`src/rtl/envelope_pkg.sv`:
```
// rtl/envelope_pkg.sv - shared ADSR state encoding, default peak level and saturating step helper
package envelope_pkg;

   typedef enum logic [2:0] {
      ST_IDLE    = 3'd0,
      ST_ATTACK  = 3'd1,
      ST_DECAY   = 3'd2,
      ST_SUSTAIN = 3'd3,
      ST_RELEASE = 3'd4
   } env_state_e;

   localparam int ENV_MAX_LEVEL = 256;

   // Working width for level arithmetic; wide enough that level + step never wraps
   // for any envelope width up to ENV_CALC_W-1 bits.
   localparam int ENV_CALC_W = 16;

   // Move level by step toward bound, stopping exactly at bound.
   // up=1: min(level + step, bound); up=0: max(level - step, bound).
   function automatic logic [ENV_CALC_W-1:0] sat_step(
      input logic [ENV_CALC_W-1:0] level,
      input logic [ENV_CALC_W-1:0] step,
      input logic [ENV_CALC_W-1:0] bound,
      input logic                  up
   );
      if (up) begin
         return ((level + step) >= bound) ? bound : (level + step);
      end
      return (level >= (bound + step)) ? (level - step) : bound;
   endfunction

endpackage

```
`src/rtl/edge_detector.sv`:
```
// rtl/edge_detector.sv - registered-history rise/fall detector for a level signal
module edge_detector (
   input  logic clk_i,
   input  logic reset_i,
   input  logic sig_i,
   output logic rise_o,
   output logic fall_o
);

   logic prev_q;
   logic armed_q;

   // Track the previous sample; arm rise detection only after the signal has been seen low,
   // so a level already high when reset releases does not count as a rising edge.
   always_ff @(posedge clk_i) begin
      if (reset_i) begin
         prev_q  <= 1'b0;
         armed_q <= 1'b0;
      end else begin
         prev_q <= sig_i;
         if (!sig_i) begin
            armed_q <= 1'b1;
         end
      end
   end

   assign rise_o = sig_i & ~prev_q & armed_q;
   assign fall_o = ~sig_i & prev_q;

endmodule

```
`src/rtl/envelope_generator.sv`:
```
// rtl/envelope_generator.sv - per-channel ADSR envelope FSM; ENVELOPE_RETRIGGER_EN enables re-attack on re-press
module envelope_generator
   import envelope_pkg::*;
#(
   parameter int WIDTH     = 9,
   parameter int MAX_LEVEL = ENV_MAX_LEVEL
) (
   input  logic             i_clk,
   input  logic             i_reset,
   input  logic             i_tick,
   input  logic             i_gate,
   input  logic [7:0]       i_attack_step,
   input  logic [7:0]       i_decay_step,
   input  logic [WIDTH-1:0] i_sustain,
   input  logic [7:0]       i_release_step,
   output logic [WIDTH-1:0] o_envelope,
   output logic             o_active,
   output logic             o_done
);

   localparam int CW = ENV_CALC_W;
   localparam logic [CW-1:0] MAX_C = CW'(MAX_LEVEL);

   env_state_e       state_q, state_d;
   logic [WIDTH-1:0] level_q, level_d;
   logic             active_q;
   logic             done_q, done_d;
   logic             gate_rise, gate_fall;

   logic [CW-1:0] level_c;
   logic [CW-1:0] sustain_c;
   logic [CW-1:0] nxt;

   edge_detector u_gate_edge (
      .clk_i   (i_clk),
      .reset_i (i_reset),
      .sig_i   (i_gate),
      .rise_o  (gate_rise),
      .fall_o  (gate_fall)
   );

   assign level_c   = CW'(level_q);
   assign sustain_c = (CW'(i_sustain) > MAX_C) ? MAX_C : CW'(i_sustain);

   // Next state and level: gate edges take priority over a coincident tick.
   always_comb begin
      state_d = state_q;
      level_d = level_q;
      done_d  = 1'b0;
      nxt     = level_c;
      unique case (state_q)
         ST_IDLE: begin
            level_d = '0;
            if (gate_rise) begin
               state_d = ST_ATTACK;
            end
         end
         ST_ATTACK: begin
            if (gate_fall) begin
               state_d = ST_RELEASE;
            end else if (i_tick) begin
               nxt = (i_attack_step == 8'd0) ? MAX_C
                   : sat_step(level_c, CW'(i_attack_step), MAX_C, 1'b1);
               level_d = WIDTH'(nxt);
               if (nxt == MAX_C) begin
                  state_d = ST_DECAY;
               end
            end
         end
         ST_DECAY: begin
            if (gate_fall) begin
               state_d = ST_RELEASE;
`ifdef ENVELOPE_RETRIGGER_EN
            end else if (gate_rise) begin
               state_d = ST_ATTACK;
`endif
            end else if (i_tick) begin
               nxt = (i_decay_step == 8'd0 || level_c <= sustain_c) ? sustain_c
                   : sat_step(level_c, CW'(i_decay_step), sustain_c, 1'b0);
               level_d = WIDTH'(nxt);
               if (nxt == sustain_c) begin
                  state_d = ST_SUSTAIN;
               end
            end
         end
         ST_SUSTAIN: begin
            if (gate_fall) begin
               state_d = ST_RELEASE;
`ifdef ENVELOPE_RETRIGGER_EN
            end else if (gate_rise) begin
               state_d = ST_ATTACK;
`endif
            end else if (i_tick) begin
               level_d = WIDTH'(sustain_c);
            end
         end
         ST_RELEASE: begin
`ifdef ENVELOPE_RETRIGGER_EN
            if (gate_rise) begin
               state_d = ST_ATTACK;
            end else
`endif
            if (i_tick) begin
               nxt = (i_release_step == 8'd0) ? '0
                   : sat_step(level_c, CW'(i_release_step), '0, 1'b0);
               level_d = WIDTH'(nxt);
               if (nxt == '0) begin
                  state_d = ST_IDLE;
                  done_d  = 1'b1;
               end
            end
         end
         default: begin
            state_d = ST_IDLE;
            level_d = '0;
         end
      endcase
   end

   // State, level and registered status flags.
   always_ff @(posedge i_clk) begin
      if (i_reset) begin
         state_q  <= ST_IDLE;
         level_q  <= '0;
         active_q <= 1'b0;
         done_q   <= 1'b0;
      end else begin
         state_q  <= state_d;
         level_q  <= level_d;
         active_q <= (state_d != ST_IDLE);
         done_q   <= done_d;
      end
   end

   assign o_envelope = level_q;
   assign o_active   = active_q;
   assign o_done     = done_q;

endmodule

```
`config.mk`:
```
export PLATFORM = asap7
export DESIGN_NAME = envelope_generator
export DESIGN_NICKNAME = d
export VERILOG_FILES = /design/src/rtl/envelope_pkg.sv /design/src/rtl/edge_detector.sv /design/src/rtl/envelope_generator.sv
export SDC_FILE = /design/constraint.sdc
export NUM_CORES = 1
export LEC_CHECK = 0
export BUFFER_PORTS_ARGS = -buffer_cell BUFx2_ASAP7_75t_R
export CAP_MARGIN = 20
export CORE_MARGIN = 0.5
export CORE_UTILIZATION = 61
export CORNER = BC
export CTS_CLUSTER_DIAMETER = 5
export DETAILED_ROUTE_END_ITERATION = 8
export GPL_TIMING_DRIVEN = 0
export PLACE_DENSITY_LB_ADDON = 0.25
export SLEW_MARGIN = 10
export SYNTH_ARGS = -nofsm -noshare
export SYNTH_HDL_FRONTEND = slang
export SYNTH_HIERARCHICAL = 1
export SYNTH_MINIMUM_KEEP_SIZE = 0
export SYNTH_SLANG_ARGS = --single-unit
export TNS_END_PERCENT = 50
```
`constraint.sdc`:
```
# times in ps, capacitances in fF
create_clock -name i_clk -period 500 [get_ports i_clk]
set_input_delay 25 -clock i_clk [delete_from_list [all_inputs] [get_ports i_clk]]
set_output_delay 25 -clock i_clk [all_outputs]
set_load 10 [all_outputs]
```
==> results of run 1 <==
-- synth_stat cells, types with 3 or more instances --
cell	instances
OA33x2	3
MAJx2	22
OAI21x1	8
NOR2x1	16
OR5x1	5
AND4x1	9
AO221x1	11
AOI221x1	4
AND2x2	21
NAND2x1	19
DFFHQNx1	16
AO211x2	4
AO21x1	23
OR3x1	16
AND3x1	26
OAI22x1	3
XOR2x2	10
FAx1	13
INVx1	53
XNOR2x1	3
AO32x1	4
BUFx6f	6
OR4x1	13
AOI21x1	12
OA222x2	3
BUFx3	4
OA211x2	16
AO222x2	3
BUFx8	4
XNOR2x2	22
NAND3x1	3
AOI211x1	3
BUFx2	13
OA21x2	25
AND4x2	3
BUFx4f	3
-- path summary, 6_finish.rpt --
kind                                          start             endpoint  slack (ps)  cells past startpoint
worst max register to register        o_envelope[1]        o_envelope[0]          61                     19
worst max-delay path                  o_envelope[1]        o_envelope[0]          61                     19
worst min-delay path                        i_reset  u_gate_edge/armed_q         0.9                      2
worst min register to register  u_gate_edge/armed_q  u_gate_edge/armed_q          38                      1
-- cell families (layout without fill, tap and decap cells) --
group | count (synthesis) | count (layout) | share of synthesized area
compound gates | 133 | 133 | 0.3172
flops | 16 | 16 | 0.08782
fa+ha+maj | 35 | 35 | 0.1043
xor+xnor | 35 | 35 | 0.1065
simple gates | 147 | 147 | 0.2720
buf+inv | 86 | 132 | 0.1122
-- power by group through the flow --
stage / registers, uW / logic (uW) / clock network, uW
after floorplan: 56.1 / 156 / 0
after global placement: 56.3 / 180 / 0
after detailed placement: 56.4 / 182 / 0
after CTS: 54.4 / 182 / 29.5
after global routing: 54.6 / 190 / 30.9
final: 54.4 / 184 / 29.4
-- per-layer routing --
| layer | GRT usage | routed length [um] |
|---|---|---|
| M2 | 0.3359 | 411 |
| M6 | 0 | 0 |
| M3 | 0.2781 | 590 |
| M7 | 0 | 0 |
| M5 | 0.01362 | 18 |
| M4 | 0.02811 | 176 |
-- registers in the layout, indices dropped and copies added (netlist names) --
register / count
o_done: 1
state_q: 3
o_active: 1
o_envelope: 9
u_gate_edge/armed_q: 1
u_gate_edge/prev_q: 1
-- worst max-delay path, cell delays in order, from the launching register on --
cell      delay, ps
DFFHQNx1         47
BUFx2            28
INVx1            17
FAx1             20
INVx1            12
FAx1             23
INVx1            12
MAJx2            22
FAx1             23
INVx1            13
MAJx2            24
FAx1             22
INVx1             9
MAJx2            19
OR3x1            25
INVx1            11
AND4x1           39
AO221x1          26
AO221x1          18
OA211x2          19
-- timing repair --
action,in CTS,in global routing
hold buffers,1,0
resized for setup,0,0
endpoints found under the hold margin,1,0
-- per-stage QoR --
| stage | util | instances | hold WS [ps] | area (um2) |
|---|---|---|---|---|
| 6_report | 0.6862 | 566 | 0.9112 | 58.51 |
| 3_3_place_gp | 0.6814 | 561 | 37.23 | 58.10 |
| 4_1_cts | 0.6862 | 566 | 0.4943 | 58.51 |
| 3_5_place_dp | 0.6814 | 561 | 37.69 | 58.10 |
| 5_1_grt | 0.6862 | 566 | 0.3292 | 58.51 |
| 2_1_floorplan | - | 452 | 19.73 | 53.13 |
-- layout make-up --
| cell class | count | area (um2) |
|---|---|---|
| Tap cell | 68 | 1.983 |
| Fill cell | 508 | 26.75 |
| Multi-Input combinational cell | 350 | 42.50 |
| Sequential cell | 16 | 4.666 |
| Inverter | 55 | 2.479 |
| Timing Repair Buffer | 42 | 3.062 |
| Buffer | 31 | 3.485 |
| Clock buffer | 4 | 0.3353 |
==> results.json, run 1 <==
{
  "cp_max_fo": 9,
  "peakVddDrop_mv": 1.614,
  "final_common_cell": "BUFx2",
  "dr.pass1.iters": 4,
  "htreeDepth": 1,
  "synth_warnings": 33,
  "hp-class": "input pin to register",
  "leakage_uw": 0.04284,
  "finalSetupTns_ps": 0,
  "drt_iter0_markers": 110,
  "report.final.slew_viol_count": 0,
  "nets": 549,
  "ys_types": 58,
  "fp.dieW_um": 10.33,
  "syn_area_per_cell_um2": 0.1175,
  "timing.final.crit_share": 0.8790,
  "switching_share": 0.4245,
  "gp_congestion": 0.5722,
  "yosysSeqAreaShare": 0.08782,
  "drc": 0,
  "cts_tree": "built",
  "grt_pass1_wl_um": 1947,
  "clock_sinks": 16,
  "grt_usage": 0.1365,
  "synthCells": 452,
  "p_per_area_nw_per_um2": 4571,
  "coreArea_um2": 85.26,
  "syn_area_um2": 53.13,
  "cp-start-kind": "register",
  "antenna_left": 0,
  "synth_flop_cell": "DFFHQNx1",
  "rsz0062_at_grt": "no",
  "critical_path_class": "register to register",
  "die-area_um2": 106.8,
  "finalCriticalPeriod_ps": 439.5,
  "routedWlPerCell_um": 2.113,
  "synth_nets": 502,
  "clkTransAtPathRegs_ps": 23,
  "setup_slack_ps": 60.52,
  "overflow": 0,
  "root_buffer": "BUFx2",
  "detail_route.vias_per_cell": 8.247,
  "grt_max_degree": 11,
  "synth_seq_cells": 16,
  "io_buffers": 41,
  "cap_violations": 0,
  "synth_top_cell_area_share": 0.08782,
  "layout_common_cells": "BUFx2, INVx1, AND3x1, OA21x2, AO21x1",
  "post_cts.repair.setup_buffers": 0,
  "p_int_uw": 153.9,
  "routed_wl_um": 1196,
  "finalSetupViolations": 0,
  "pwr-share-seq": 0.203,
  "clk_path_buf_depth": 2,
  "power_switching_uw": 113.5,
  "pwr-share-comb": 0.687,
  "clk_latency_ps": 33,
  "finalPower_uw": 267.5,
  "layout-drive-gt1-share": 0.4659,
  "worstPathRequired_ps": 528,
  "dp_slack_ps": 60.61,
  "finalHoldViolations": 0,
  "fin_skew_ps": 2.823,
  "max_clock_freq_mhz": 2275,
  "routed-via-count": 4668,
  "maxSlewHeadroom": 0.7760,
  "p_clk_frac": 0.110,
  "dp_hpwl_um": 992.1,
  "areaGrowthSynthToFinish_pct": 10.13,
  "async_flop_share": 0,
  "worst_setup_path_end_kind": "register",
  "rows": 34,
  "die_y_um": 10.33,
  "initial_core_util": 0.6231,
  "status": "finished clean",
  "worstMarginPinSlew_ps": 71.68,
  "first_global_vias": 4210,
  "io_pins": 48,
  "cp.arrival_ps": 467,
  "numCtsBuffers": 3,
  "synth.largest_area_cell": "DFFHQNx1",
  "synthTopCellsByArea": "DFFHQNx1, XNOR2x2, MAJx2",
  "antenna_cells": 0
}
Note: power is estimated with default switching activity, not from simulation.
==> run 2, diff against run 1 <==
PLACE_DENSITY = 0.8   (was not set)
PLACE_DENSITY_LB_ADDON = not set   (was 0.25)
RECOVER_POWER = 50   (was not set)
==> run 2 against run 1 <==
  * First-iteration DRC count increased by 8.2%
  * Highest routed layer unchanged
  * Critical endpoint unchanged
  * Sequential share of layout area about the same
  * Routed wire length increased by 1.1%
  * Setup slack got worse by 3.2 ps
  * Cell count increased by 0.18%
  * Critical path depth unchanged
==> results.json, run 2 (synthesized netlist as in run 1, its figures left out) <==
{
  "min_to": "o_done",
  "clk_path_buf_depth": 2,
  "min_from": "i_tick",
  "clkTransAtPathRegs_ps": 24,
  "dp_hpwl_um": 1013,
  "clock_sinks": 16,
  "r2r_start": "o_envelope[1]",
  "hold_depth": 2,
  "report.final.slew_viol_count": 0,
  "areaGrowthSynthToFinish_pct": 9.741,
  "status": "finished clean",
  "grt_max_degree": 11,
  "cp-start-kind": "register",
  "io_buffers": 41,
  "cts_resized": 0,
  "routed-via-count": 4703,
  "worstMarginPinSlew_ps": 71.55,
  "maxSlewHeadroom": 0.7764,
  "first_global_vias": 4198,
  "dr.pass1.iters": 4,
  "fin_skew_ps": 3.465,
  "cap_violations": 0,
  "p_per_area_nw_per_um2": 4580,
  "finalCriticalPeriod_ps": 442.7,
  "final_common_cell": "BUFx2",
  "peakVddDrop_mv": 1.435,
  "fp.dieW_um": 10.33,
  "root_buffer": "BUFx2",
  "cts_tree": "built",
  "finalSetupTns_ps": 0,
  "clk_latency_ps": 34,
  "routedWlPerCell_um": 2.132,
  "worstPathRequired_ps": 528,
  "leakage_uw": 0.04217,
  "die_y_um": 10.33,
  "io_pins": 48,
  "routed_wl_um": 1209,
  "worst_setup_path_end_kind": "register",
  "r2r_setup_slack_ps": 57,
  "grt_pass1_wl_um": 1956,
  "grt_usage": 0.1387,
  "cp_max_fo": 9,
  "drt_iter0_markers": 119,
  "antenna_left": 0,
  "gp_congestion": 0.5830,
  "critical_path_class": "register to register",
  "max_clock_freq_mhz": 2259,
  "hp-class": "input pin to register",
  "coreArea_um2": 85.26,
  "layout_common_cells": "BUFx2, INVx1, AND3x1, OA21x2, AO21x1",
  "largest_reg_flops": 9,
  "overflow": 0,
  "initial_core_util": 0.6231,
  "ctsHoldBuffers": 1,
  "timing.final.crit_share": 0.8853,
  "placed_area_um2": 58.10,
  "htreeDepth": 1,
  "cp.arrival_ps": 470,
  "layout-drive-gt1-share": 0.4669,
  "detail_route.vias_per_cell": 8.295,
  "die-area_um2": 106.8,
  "nets": 550,
  "post_cts.repair.setup_buffers": 0,
  "reg2reg_depth": 19,
  "r2r-end": "o_envelope[0]",
  "drc": 0,
  "rsz0062_at_grt": "no",
  "finalSetupViolations": 0,
  "finalHoldViolations": 0,
  "antenna_cells": 0,
  "fillers": 486,
  "numCtsBuffers": 3,
  "rows": 34,
  "stdcell_area_um2": 58.31
}
run 2: through the flow:
step | worst slack, ps | utilization | std cells | hold WS [ps] | total power, uW
floorplan | 44.40 | - | 452 | 19.73 | 212.3
global placement | 64.77 | 0.6814 | 561 | 37.18 | 236.6
detailed placement | 56.45 | 0.6814 | 561 | 37.58 | 238.5
CTS | 60.42 | 0.6862 | 566 | 0.8887 | 266.8
global route | 40.92 | 0.6838 | 567 | 3.995 | 275.4
finish | 57.34 | 0.6838 | 567 | 5.573 | 267.0
run 2: cell type report:
cell class	count	area (um2)	share of cell area
plain buffers	31	3.208	0.05501
multi-input cells	350	42.50	0.7289
well taps	68	1.983	0.03401
repair buffers	43	3.135	0.05376
inverters	55	2.479	0.04251
flip-flops and latches	16	4.666	0.08002
clock buffers	4	0.3353	0.005751
run 2: metal layers:
metal	global-route usage	wire [um]	up-vias
M4	0.02699	146	39
M3	0.2821	605	375
M7	0	0	-
M2	0.3433	440	2570
M1	-	-	1719
M6	0	0	0
M5	0.01401	16	0
run 2: worst max-delay path, stage by stage, from the launching register on:
cell      delay (ps)
DFFHQNx1          48
BUFx2             28
INVx1             17
FAx1              20
INVx1             13
FAx1              24
INVx1             12
MAJx2             22
FAx1              22
INVx1             14
MAJx2             25
FAx1              22
INVx1              9
MAJx2             19
OR3x1             25
INVx1             11
AND4x1            39
AO221x1           27
AO221x1           18
OA211x2           19
run 2: how the worst max path moves through the flow:
stage | startpoint | endpoint | depth (start not counted)
finish | o_envelope[1] | o_envelope[0] | 19
floorplan | o_envelope[0] | o_envelope[0] | 20
detailed placement | o_envelope[0] | o_envelope[0] | 20
CTS | o_envelope[1] | o_envelope[0] | 19
global route | o_envelope[0] | o_envelope[0] | 20
global placement | o_envelope[1] | o_envelope[0] | 19
run 2: where the power goes:
part / internal, uW / leakage, uW / switching [uW]
Combinational: 88.2 / 0.0393 / 94.9
Sequential: 51.9 / 0.00262 / 2.38
Clock: 12.9 / 0.000217 / 16.7
==> run 3, diff against run 2 <==
CORE_UTILIZATION = 65   (was 61)
PLACE_DENSITY = 0.85   (was 0.8)
clock period = 510 ps   (was 500 ps; I/O delays follow)
==> run 3 against run 2 <==
  * Routed wire length increased by 0.41%
  * Combinational power decreased by 2%
  * Via count about the same
  * Sequential power decreased by 2%
  * Largest power group unchanged
==> results.json, run 3 (synthesized netlist as in run 1, its figures left out) <==
{
  "leakage_uw": 0.04212,
  "grt_max_degree": 11,
  "cp-start-kind": "register",
  "setup_slack_ps": 69.33,
  "fin_skew_ps": 3.176,
  "htreeDepth": 1,
  "overflow": 0,
  "numCtsBuffers": 3,
  "worst_setup_path_end_kind": "register",
  "areaGrowthSynthToFinish_pct": 9.494,
  "io_buffers": 41,
  "report.final.slew_viol_count": 0,
  "clkTransAtPathRegs_ps": 23,
  "antenna_cells": 0,
  "clk_path_buf_depth": 2,
  "layout-drive-gt1-share": 0.4659,
  "die-area_um2": 100.8,
  "finalSetupTns_ps": 0,
  "final_common_cell": "BUFx2",
  "p_per_area_nw_per_um2": 4499,
  "worstPathRequired_ps": 538,
  "drt_iter0_markers": 150,
  "layout.cells.non_filler": 564,
  "dr.pass1.iters": 4,
  "stdcell_area_um2": 58.17,
  "hp-class": "input pin to register",
  "cts_tree": "built",
  "finalHoldViolations": 0,
  "wl_m4_um": 160,
  "slowest_stage": "DFFHQNx1",
  "finalCriticalPeriod_ps": 440.7,
  "die_y_um": 10.04,
  "dr_wl_m3_um": 605,
  "slowest_delay_ps": 48,
  "routed-via-count": 4704,
  "critPathBufInv": 7,
  "postLayoutCoreUtil": 0.7284,
  "placed_area_um2": 58.04,
  "cts_resized": 0,
  "clock_sinks": 16,
  "detail_route.vias_per_cell": 8.340,
  "antenna_left": 0,
  "finalSetupViolations": 0,
  "cp_top_family": "adder cells",
  "worstMarginPinSlew_ps": 69.65,
  "fp.dieW_um": 10.04,
  "first_global_vias": 4218,
  "cp.arrival_ps": 469,
  "place_inst": 559,
  "timing.final.crit_share": 0.8641,
  "dp_hpwl_um": 1004,
  "post_cts.repair.setup_buffers": 0,
  "layout_common_cells": "BUFx2, INVx1, AND3x1, OA21x2, AO21x1",
  "cap_violations": 0,
  "drc": 0,
  "largest_reg_flops": 9,
  "initial_core_util": 0.6652,
  "root_buffer": "BUFx2",
  "routedWlPerCell_um": 2.152,
  "rows": 33,
  "dp_slack_ps": 69.66,
  "maxSlewHeadroom": 0.7823,
  "fillers": 478,
  "peakVddDrop_mv": 1.273,
  "io_pins": 48,
  "rsz0062_at_grt": "no",
  "ctsHoldBuffers": 1,
  "gp_congestion": 0.5979,
  "grt_pass1_wl_um": 1938,
  "routed_wl_um": 1214,
  "critical_path_class": "register to register",
  "status": "finished clean",
  "crit_top_cell": "INVx1",
  "nets": 549,
  "cp_max_fo": 9,
  "grt_usage": 0.1493,
  "crit_chain": "BUFx2 > INVx1 > FAx1 > INVx1 > FAx1 > INVx1 > MAJx2 > FAx1 > INVx1 > MAJx2 > FAx1 > INVx1 > MAJx2 > OR3x1 > INVx1 > AND4x1 > AO221x1 > AO221x1 > OA211x2",
  "clk_latency_ps": 34,
  "coreArea_um2": 79.87,
  "m2_length_um": 425,
  "max_clock_freq_mhz": 2269
}
==> run 3: changes by cell type in the layout (fill, tap and decap cells not counted), sizes merged <==
cell  delta
BUF      -1
==> run 3: worst register-to-register path, stage by stage (launching register included) <==
cell and delay [ps]:
DFFHQNx1 48, BUFx2 28, INVx1 18, FAx1 21, INVx1 13, FAx1 23, INVx1 11, MAJx2 22
FAx1 22, INVx1 14, MAJx2 25, FAx1 21, INVx1 9, MAJx2 19, OR3x1 25, INVx1 11
AND4x1 39, AO221x1 28, AO221x1 18, OA211x2 19
==> run 3: per-stage QoR <==
| step | total power, uW | hold WS (ps) |
|---|---|---|
| 4_1_cts | 261.1 | 1.045 |
| 2_1_floorplan | 208.1 | 20.23 |
| 3_5_place_dp | 233.5 | 37.69 |
| 3_3_place_gp | 231.5 | 37.50 |
| 5_1_grt | 269.0 | 0.6237 |
| 6_report | 261.7 | 0.4190 |
==> run 3: metal layers <==
layer	global-route usage	up-vias
M2	0.3628	2524
M5	0.01699	2
M1	-	1718
M3	0.3138	411
M4	0.02250	49
M7	0	-
M6	0	0
==> run 3: path summary, 6_finish.rpt <==
kind                             from  slack (ps)                   to  cells after the start
setup / recovery        o_envelope[1]          69        o_envelope[0]                     19
hold / removal                i_reset         0.4  u_gate_edge/armed_q                      2
setup reg to reg        o_envelope[1]          69        o_envelope[0]                     19
hold reg to reg   u_gate_edge/armed_q          38  u_gate_edge/armed_q                      1
==> run 3: cell type report <==
class / count / area [um2] / area share
clock buffer: 4 / 0.3353 / 0.005764
tap: 66 / 1.925 / 0.03308
multi-input combinational: 350 / 42.50 / 0.7306
sequential: 16 / 4.666 / 0.08020
inverter: 55 / 2.479 / 0.04261
buffer: 31 / 3.208 / 0.05514
timing repair buffer: 42 / 3.062 / 0.05263
==> run 3: power breakdown <==
| group | leakage, uW | switching [uW] | internal [uW] |
|---|---|---|---|
| logic | 0.0393 | 93.0 | 86.4 |
| clock network | 0.000217 | 16.4 | 12.7 |
| registers | 0.00262 | 2.35 | 50.9 |
| total | 0.0421 | 112 | 150 |
